`config.mk`:
```
export PLATFORM = ihp-sg13g2
export DESIGN_NAME = freq_select_gen
export DESIGN_NICKNAME = d
export VERILOG_FILES = /design/src/rtl/freqsel_pkg.sv /design/src/rtl/btn_debounce.sv /design/src/rtl/freq_select_gen.sv
export SDC_FILE = /design/constraint.sdc
export NUM_CORES = 1
export LEC_CHECK = 0
export ABC_AREA = 1
export ABC_CLOCK_PERIOD_IN_PS = 2100
export BUFFER_PORTS_ARGS = -buffer_cell sg13g2_buf_2
export CORE_UTILIZATION = 40
export CTS_CLUSTER_DIAMETER = 50
export DETAILED_ROUTE_END_ITERATION = 8
export PLACE_DENSITY = 0.69
export SYNTH_ARGS = -nofsm -noshare
export SYNTH_HDL_FRONTEND = slang
export SYNTH_HIERARCHICAL = 1
export SYNTH_SLANG_ARGS = --single-unit
```
`constraint.sdc`:
```
create_clock -name clk -period 2.1 [get_ports clk]
set_input_delay 0.315 -clock clk [delete_from_list [all_inputs] [get_ports clk]]
set_output_delay 0.315 -clock clk [all_outputs]
set_load 0.01 [all_outputs]
```
`src/rtl/freqsel_pkg.sv`:
```
// Shared types, default frequency table and divider-count helper for freq_select_gen.
package freqsel_pkg;

    localparam int MAX_MODES = 16;

    // Entries beyond the eighth repeat the top frequency so larger NUM_MODES still elaborate.
    localparam longint DEF_FREQ_HZ [MAX_MODES] = '{
        64'd1_000,     64'd5_000,     64'd10_000,    64'd50_000,
        64'd100_000,   64'd500_000,   64'd1_000_000, 64'd2_000_000,
        64'd2_000_000, 64'd2_000_000, 64'd2_000_000, 64'd2_000_000,
        64'd2_000_000, 64'd2_000_000, 64'd2_000_000, 64'd2_000_000
    };

    typedef enum logic [1:0] {
        IDLE,
        DEB_PRESS,
        HELD,
        DEB_REL
    } deb_state_t;

    // Half-period count, truncated, never below 1.
    function automatic longint freq2count(longint clk_hz, longint f);
        longint c;
        c = (f > 0) ? clk_hz / (2 * f) : clk_hz;
        return (c < 1) ? 64'sd1 : c;
    endfunction

endpackage

```
`src/rtl/btn_debounce.sv`:
```
// Two-flop synchroniser plus debouncer FSM for one active-low button; emits a one-cycle press pulse.
// Optional auto-repeat while held is enabled by FREQSEL_AUTOREPEAT_EN.
module btn_debounce
    import freqsel_pkg::*;
#(
    parameter int DEBOUNCE_CYC = 500_000
) (
    input  logic clk,
    input  logic rst,
    input  logic btn_n,
    output logic press
);

    localparam int CW = $clog2(DEBOUNCE_CYC + 1);
    localparam logic [CW-1:0] LAST = CW'(DEBOUNCE_CYC - 1);

    logic [1:0]    sync_q;
    logic          lvl;
    deb_state_t    state;
    logic [CW-1:0] cnt;

    assign lvl = sync_q[1];

`ifdef FREQSEL_AUTOREPEAT_EN
    localparam int FIRST_CYC = 50 * DEBOUNCE_CYC;
    localparam int RPT_CYC   = 10 * DEBOUNCE_CYC;
    localparam int RW        = $clog2(FIRST_CYC + 1);

    logic [RW-1:0] rpt_cnt;
    logic          rpt_first;
    logic [RW-1:0] rpt_last;

    assign rpt_last = rpt_first ? RW'(FIRST_CYC - 1) : RW'(RPT_CYC - 1);
`endif

    always_ff @(posedge clk) begin
        if (rst) begin
            sync_q    <= 2'b11;
            state     <= IDLE;
            cnt       <= '0;
            press     <= 1'b0;
`ifdef FREQSEL_AUTOREPEAT_EN
            rpt_cnt   <= '0;
            rpt_first <= 1'b1;
`endif
        end else begin
            sync_q <= {sync_q[0], btn_n};
            press  <= 1'b0;
            case (state)
                IDLE: begin
                    if (!lvl) begin
                        state <= DEB_PRESS;
                        cnt   <= '0;
                    end
                end
                DEB_PRESS: begin
                    if (lvl) begin
                        state <= IDLE;
                        cnt   <= '0;
                    end else if (cnt == LAST) begin
                        state     <= HELD;
                        cnt       <= '0;
                        press     <= 1'b1;
`ifdef FREQSEL_AUTOREPEAT_EN
                        rpt_cnt   <= '0;
                        rpt_first <= 1'b1;
`endif
                    end else begin
                        cnt <= cnt + CW'(1);
                    end
                end
                HELD: begin
                    if (lvl) begin
                        state <= DEB_REL;
                        cnt   <= '0;
                    end
`ifdef FREQSEL_AUTOREPEAT_EN
                    // First repeat after a long hold, then at the shorter rate.
                    else if (rpt_cnt == rpt_last) begin
                        press     <= 1'b1;
                        rpt_cnt   <= '0;
                        rpt_first <= 1'b0;
                    end else begin
                        rpt_cnt <= rpt_cnt + RW'(1);
                    end
`endif
                end
                DEB_REL: begin
                    if (!lvl) begin
                        state <= HELD;
                        cnt   <= '0;
                    end else if (cnt == LAST) begin
                        state <= IDLE;
                        cnt   <= '0;
                    end else begin
                        cnt <= cnt + CW'(1);
                    end
                end
                default: state <= IDLE;
            endcase
        end
    end

endmodule

```
`src/rtl/freq_select_gen.sv`:
```
// Button-driven frequency selector: steps a mode table and applies the new divider count
// only at a waveform period boundary. Define FREQSEL_AUTOREPEAT_EN for held-button auto-repeat.
module freq_select_gen
    import freqsel_pkg::*;
#(
    parameter longint CLK_HZ       = 50_000_000,
    parameter int     NUM_MODES    = 8,
    parameter int     CNT_W        = 28,
    parameter int     DEBOUNCE_CYC = 500_000,
    parameter int     WRAP         = 1,
    parameter int     INIT_MODE    = 0,
    localparam int    MODE_W       = $clog2(NUM_MODES)
) (
    input  logic              clk,
    input  logic              rst,
    input  logic              sel_up_n,
    input  logic              sel_dn_n,
    input  logic              period_done,
    output logic [MODE_W-1:0] mode,
    output logic [CNT_W-1:0]  count,
    output logic              count_upd,
    output logic              pending
);

    localparam logic [CNT_W-1:0] INIT_COUNT = CNT_W'(freq2count(CLK_HZ, DEF_FREQ_HZ[INIT_MODE]));

    if (NUM_MODES < 2 || NUM_MODES > MAX_MODES) begin : g_bad_modes
        $error("freq_select_gen: NUM_MODES out of range");
    end
    if (INIT_MODE < 0 || INIT_MODE >= NUM_MODES) begin : g_bad_init
        $error("freq_select_gen: INIT_MODE out of range");
    end

    logic [CNT_W-1:0] cnt_tab [NUM_MODES];

    for (genvar i = 0; i < NUM_MODES; i++) begin : g_tab
        localparam longint C = freq2count(CLK_HZ, DEF_FREQ_HZ[i]);
        if (C >= (64'sd1 <<< CNT_W)) begin : g_ovf
            $error("freq_select_gen: table entry overflows CNT_W");
        end
        assign cnt_tab[i] = CNT_W'(C);
    end

    // Index 0 = up, 1 = down.
    logic [1:0] btn_n;
    logic [1:0] press;

    assign btn_n = {sel_dn_n, sel_up_n};

    for (genvar b = 0; b < 2; b++) begin : g_btn
        btn_debounce #(
            .DEBOUNCE_CYC (DEBOUNCE_CYC)
        ) u_deb (
            .clk   (clk),
            .rst   (rst),
            .btn_n (btn_n[b]),
            .press (press[b])
        );
    end

    logic [MODE_W-1:0] mode_nxt;
    logic              apply;

    always_comb begin
        mode_nxt = mode;
        if (press[0] && !press[1]) begin
            if (mode == MODE_W'(NUM_MODES - 1))
                mode_nxt = (WRAP != 0) ? '0 : mode;
            else
                mode_nxt = mode + MODE_W'(1);
        end else if (press[1] && !press[0]) begin
            if (mode == '0)
                mode_nxt = (WRAP != 0) ? MODE_W'(NUM_MODES - 1) : mode;
            else
                mode_nxt = mode - MODE_W'(1);
        end
    end

    assign apply = period_done && pending;

    // Apply uses the pre-step mode; a coincident step re-arms pending for the new one.
    always_ff @(posedge clk) begin
        if (rst) begin
            mode      <= MODE_W'(INIT_MODE);
            count     <= INIT_COUNT;
            count_upd <= 1'b0;
            pending   <= 1'b0;
        end else begin
            count_upd <= apply;
            if (apply)
                count <= cnt_tab[mode];
            mode <= mode_nxt;
            if (mode_nxt != mode)
                pending <= 1'b1;
            else if (apply)
                pending <= 1'b0;
        end
    end

endmodule

```
==> flow_metrics.py, run 1 <==
metrics = {
    "run_status": {
        "status": "finished with violations",
        "violations": "max-fanout violations",
    },
    "layout": {
        "stdcell_count": 523,
        "n_antenna_cell": 0,
        "multi_input_area_mm2": 0.002382,
        "drive_above_1_share_pct": 12.62,
        "final_area_mm2": 0.007227,
        "fill_cells": 901,
        "final_nets": 515,
        "areaGrowthSynthToFinish_pct": 19.43,
        "post-route-util_pct": 48.81,
        "mostFrequentLayoutCells": "dfrbpq_1 (65), tiehi (65), nand2_1 (64)",
        "final-seq-area_mm2": 0.003184,
    },
    "logic_synthesis": {
        "ys_top_cells_by_area": "dfrbpq_1 (53%), nand2_1 (7.7%), a21oi_1 (6.7%)",
        "yosysWarnings": 5,
        "synthMuxAreaShare_pct": 0,
        "synth_xor_area_share_pct": 1.199,
        "yosysSeqAreaShare_pct": 52.63,
        "avgSynthCellArea_um2": 15.17,
        "synth_simple_gate_area_share_pct": 25.07,
        "yosysTopAreaCell": "dfrbpq_1",
        "synth_compound_area_share_pct": 13.10,
        "synth_comb_area_leader": "simple AND/OR/NAND/NOR gates",
        "synthDistinctLibCells": 28,
        "ys_ff_latch": 65,
        "synthCells": 399,
        "synthesis.area_mm2": 0.006051,
        "yosysTopAreaCellShare_pct": 52.63,
    },
    "placement": {
        "pre_cts_slack_ns": 0.2204,
        "gp_congestion": 0.4990,
        "placed_area_mm2": 0.006739,
        "dp_hpwl_mm": 7.244,
        "portBuffers": 23,
        "post-place-cells": 490,
    },
    "die": {
        "start_util_pct": 40.87,
        "row_count": 32,
        "die_w_um": 158.0,
        "well_tap_count": 0,
        "die-area_mm2": 0.02496,
        "io-pin-count": 38,
        "fp.dieH_um": 158.0,
        "coreArea_mm2": 0.01481,
    },
    "flow_run": {
        "cap_violations": 0,
    },
    "detailed_routing": {
        "drt-metal2-wl_mm": 5.160,
        "metal3WireLength_mm": 4.237,
        "vias_per_cell": 5.365,
        "wl_per_cell_um": 18.21,
        "drc": 0,
        "drt_wl_total_mm": 9.526,
        "vias": 2806,
        "routed-wl-metal4_um": 129,
        "drt-pass1-iter-count": 4,
        "drt-initial-drc-count": 142,
        "ant_nets": 0,
        "dr.max_layer_used": "Metal4",
    },
    "global_route": {
        "grt_pass1_wl_mm": 15.93,
        "grt_pass1_vias": 2792,
        "grt_max_degree": 17,
        "antenna_found_initial": 0,
        "grt_overflow": 0,
        "track_usage_pct": 5.509,
    },
    "clock_network": {
        "clock_latency_ns": 0.33,
        "cts_tree": "done",
        "cts_sinks": 65,
        "hold_buffers": 0,
        "numCtsBuffers": 17,
        "ctsResizeCount": 0,
        "ctsLongestPathBuffers": 2,
        "htreeDepth": 4,
        "cts_root_buffer": "buf_4",
        "path_clk_slew_ns": 0.03,
    },
    "power_and_ir_drop": {
        "cellPowerDensity_mw_per_mm2": 385.4,
        "peakVddDrop_uv": 4847,
        "power_mw": 2.785,
        "p_leak_nw": 495.3,
    },
    "timing": {
        "worst_slack_ns": 0.2850,
        "fanout_violations": 1,
        "final.period_utilization_pct": 86.43,
        "timing.hold.ws_ns": 0.1445,
        "finClkSkew_ns": 0.004347,
        "fin_tns_setup_ns": 0,
        "min_period_ns": 1.815,
        "hold_viol": 0,
        "slew_viol_final": 0,
        "slew_headroom_pct": 88.54,
        "max_freq_mhz": 551.0,
        "rsz0062_at_grt": "no",
        "tightest_slew_ns": 0.2874,
        "finalSetupViolCount": 0,
    },
    "hold_path": {
        "hp-start": "sel_dn_n",
        "min_path_type": "input pin to register",
    },
    "worst_setup_path": {
        "worst_ep_required_time_ns": 2.31,
        "startpoint": "g_btn[1].u_deb/cnt[0]",
        "worst-path-max-fanout": 5,
        "start_kind": "register",
        "crit_type": "register to register",
        "end_kind": "register",
        "rr_startpoint": "g_btn[1].u_deb/cnt[0]",
        "arrival_ns": 2.03,
    },
}
layout make-up:
type / count / area share [%]
Sequential cell: 65 / 44.06
Inverter: 49 / 3.866
Clock buffer: 17 / 5.423
Tie cell: 79 / 7.934
Multi-Input combinational cell: 259 / 32.97
Clock inverter: 15 / 1.130
Timing Repair Buffer: 39 / 4.620
where the power goes:
| group | internal (mW) | switching [mW] |
|---|---|---|
| Combinational | 0.0325 | 0.107 |
| Sequential | 1.68 | 0.00954 |
| Clock | 0.595 | 0.364 |
| Total | 2.30 | 0.481 |
sequential cells by signal, indices dropped and copies added, names as in the netlist:
name,cells
count,12
g_btn.u_deb/sync_q,4
g_btn.u_deb/press,2
g_btn.u_deb/state,4
g_btn.u_deb/cnt,38
mode,3
pending,1
count_upd,1
logic make-up after synthesis:
family | after synthesis
other | 4
xor gates and xnor gates | 5
AOI/OAI and AO/OA | 82
DFF | 65
and+or+nand+nor | 172
buffers and inverters | 71
path summary, 6_finish.rpt:
path                               to  slack, ns  cells past startpoint
max            g_btn[1].u_deb/cnt[16]       0.29                     10
max reg2reg    g_btn[1].u_deb/cnt[16]       0.29                     10
min          g_btn[1].u_deb/sync_q[0]       0.14                      2
min reg2reg  g_btn[1].u_deb/sync_q[1]       0.27                      1
critical path, stage by stage, from the launching register on:
cell	delay [ns]
dfrbpq_1	0.22
nand3_1	0.19
nor3_2	0.18
nand4_1	0.26
nor3_2	0.19
nand4_1	0.16
buf_4	0.12
nor3_2	0.10
nand3_1	0.14
nand2b_2	0.05
nor2b_2	0.09
per-layer routing:
layer	vias up	GRT usage [%]
Metal5	-	0
Metal4	0	0
Metal3	45	8.757
Metal2	1218	13.83
Metal1	1543	-
synth_stat cells (all sizes together):
library cell	instances
xnor2	4
xor2	1
nand2	67
a22oi	9
dfrbpq	65
o21ai	22
nand3	21
nor2b	6
tiehi	3
nor3	17
nand2b	13
nand4	10
nor4	7
a221oi	6
inv	49
nor2	30
buf	22
tielo	1
a21oi	45
and3	1
what timing repair did:
action,in CTS,in global routing
hold endpoints to repair,0,0
setup endpoints to repair,0,1
setup buffers,0,1
Note: power is estimated with default switching activity, not from simulation.
==> run 2, diff against run 1 <==
CELL_PAD_IN_SITES_DETAIL_PLACEMENT = 1   (was not set)
CELL_PAD_IN_SITES_GLOBAL_PLACEMENT = 2   (was not set)
CORE_UTILIZATION = 38   (was 40)
PLACE_DENSITY = 0.91   (was 0.69)
==> flow_metrics.py, run 2 (synthesis gave the netlist of run 1 again) <==
metrics = {
    "run_status": {
        "status": "finished with violations",
        "violations": "max-fanout violations",
    },
    "timing": {
        "slew_headroom_pct": 89.90,
        "max_freq_mhz": 539.3,
        "finalSetupViolCount": 0,
        "min_period_ns": 1.854,
        "slew_viol_final": 0,
        "fin_tns_setup_ns": 0,
        "hold_viol": 0,
        "rsz0062_at_grt": "no",
        "fanout_violations": 1,
        "tightest_slew_ns": 0.2533,
        "finClkSkew_ns": 0.003170,
        "final.period_utilization_pct": 88.30,
    },
    "power_and_ir_drop": {
        "p_leak_nw": 497.1,
        "peakVddDrop_uv": 5328,
        "cellPowerDensity_mw_per_mm2": 387.8,
    },
    "die": {
        "well_tap_count": 0,
        "die-area_mm2": 0.02598,
        "fp.dieH_um": 161.2,
        "coreArea_mm2": 0.01569,
        "io-pin-count": 38,
        "row_count": 33,
        "start_util_pct": 38.57,
        "die_w_um": 161.2,
    },
    "placement": {
        "dp_hpwl_mm": 8.036,
        "post-place-cells": 493,
        "gp_congestion": 0.4617,
        "portBuffers": 23,
        "placed_area_mm2": 0.006759,
    },
    "clock_network": {
        "clock_latency_ns": 0.33,
        "cts_root_buffer": "buf_4",
        "cts_tree": "done",
        "htreeDepth": 4,
        "ctsLongestPathBuffers": 2,
        "numCtsBuffers": 17,
        "cts_sinks": 65,
        "ctsResizeCount": 0,
        "path_clk_slew_ns": 0.03,
    },
    "worst_setup_path": {
        "startpoint": "g_btn[1].u_deb/cnt[0]",
        "rr_startpoint": "g_btn[1].u_deb/cnt[0]",
        "worst-path-max-fanout": 5,
        "worst_ep_required_time_ns": 2.32,
        "reg2regPathDepth": 10,
        "reg2reg_setup_slack_ns": 0.25,
        "arrival_ns": 2.07,
        "end_kind": "register",
        "crit_type": "register to register",
        "start_kind": "register",
        "rr_endpoint": "g_btn[1].u_deb/cnt[16]",
    },
    "layout": {
        "final-seq-area_mm2": 0.003184,
        "stdcell_count": 526,
        "final_nets": 518,
        "areaGrowthSynthToFinish_pct": 19.76,
        "fill_cells": 1154,
        "n_antenna_cell": 0,
        "final_area_mm2": 0.007247,
        "mostFrequentLayoutCells": "dfrbpq_1 (65), tiehi (65), nand2_1 (64)",
        "reg_top3": "g_btn.u_deb/cnt x38, count x12",
        "top_register": "g_btn.u_deb/cnt",
        "largest_reg_flops": 38,
        "multi_input_area_mm2": 0.002382,
        "drive_above_1_share_pct": 12.36,
    },
    "detailed_routing": {
        "ant_nets": 0,
        "drt-initial-drc-count": 169,
        "vias": 2840,
        "drt_wl_total_mm": 10.51,
        "drc": 0,
        "drt-pass1-iter-count": 4,
        "wl_per_cell_um": 19.98,
        "vias_per_cell": 5.399,
    },
    "flow_run": {
        "cap_violations": 0,
    },
    "hold_path": {
        "hold_path_depth": 2,
        "whs_endpoint": "g_btn[0].u_deb/sync_q[0]",
        "hp-start": "sel_up_n",
        "min_path_type": "input pin to register",
    },
    "global_route": {
        "grt_pass1_wl_mm": 17.33,
        "grt_pass1_vias": 2961,
        "antenna_found_initial": 0,
        "track_usage_pct": 5.779,
        "grt_max_degree": 17,
        "grt_overflow": 0,
    },
}
## run 2: cell count changes in the layout (fill, tap and decap cells not counted), sizes merged
cell,change
buf,+3
## run 2: layout make-up
type | instances | area share, %
timing repair buffer | 42 | 4.882
tie | 79 | 7.912
multi-input combinational | 259 | 32.87
sequential | 65 | 43.94
clock inverter | 15 | 1.127
inverter | 49 | 3.856
clock buffer | 17 | 5.408
## run 2: worst max-delay path by stage
stage,endpoint,slack [ns],cells after the start
finish,g_btn[1].u_deb/cnt[16],0.25,10
global placement,g_btn[1].u_deb/cnt[16],0.31,9
CTS,g_btn[1].u_deb/cnt[16],0.18,9
global route,g_btn[0].u_deb/cnt[15],0.03,10
detailed placement,g_btn[1].u_deb/cnt[16],0.19,9
floorplan,g_btn[1].u_deb/cnt[16],0.48,9
## run 2: metal layers
layer	part of all wire (%)	global-route usage, %	vias to the layer above	wire, um
Metal2	56	14.83	1273	5840
Metal5	0	0	-	0
Metal4	0.60	0	0	63
Metal1	-	-	1545	-
Metal3	44	8.970	22	4606
## run 2: through the flow
stage	hold WS, ns	power (mW)	utilization, %	worst slack [ns]
2_1_floorplan	0.2462	1.806	-	0.4794
3_3_place_gp	0.2544	1.845	43.08	0.3111
3_5_place_dp	0.2571	1.847	43.08	0.1934
4_1_cts	0.1252	2.837	46.10	0.1793
5_1_grt	0.1045	2.924	46.19	0.02540
6_report	0.1399	2.810	46.19	0.2458
## run 2: worst max-delay path: stages, from the launching register on
cell      delay, ns
dfrbpq_1       0.23
nand3_1        0.19
nor3_2         0.20
nand4_1        0.27
nor3_2         0.19
nand4_1        0.17
buf_4          0.12
nor3_2         0.10
nand3_1        0.13
nand2b_2       0.05
nor2b_2        0.09
## run 2: timing repair
item	CTS	global route
setup buffers	0	1
setup endpoints to repair	0	2
hold buffers	0	0
## run 2: where the power goes
part	switching, mW	total [mW]	internal (mW)
clock	0.383	0.979	0.595
sequential	0.00980	1.69	1.68
combinational	0.111	0.145	0.0341
total	0.504	2.81	2.31
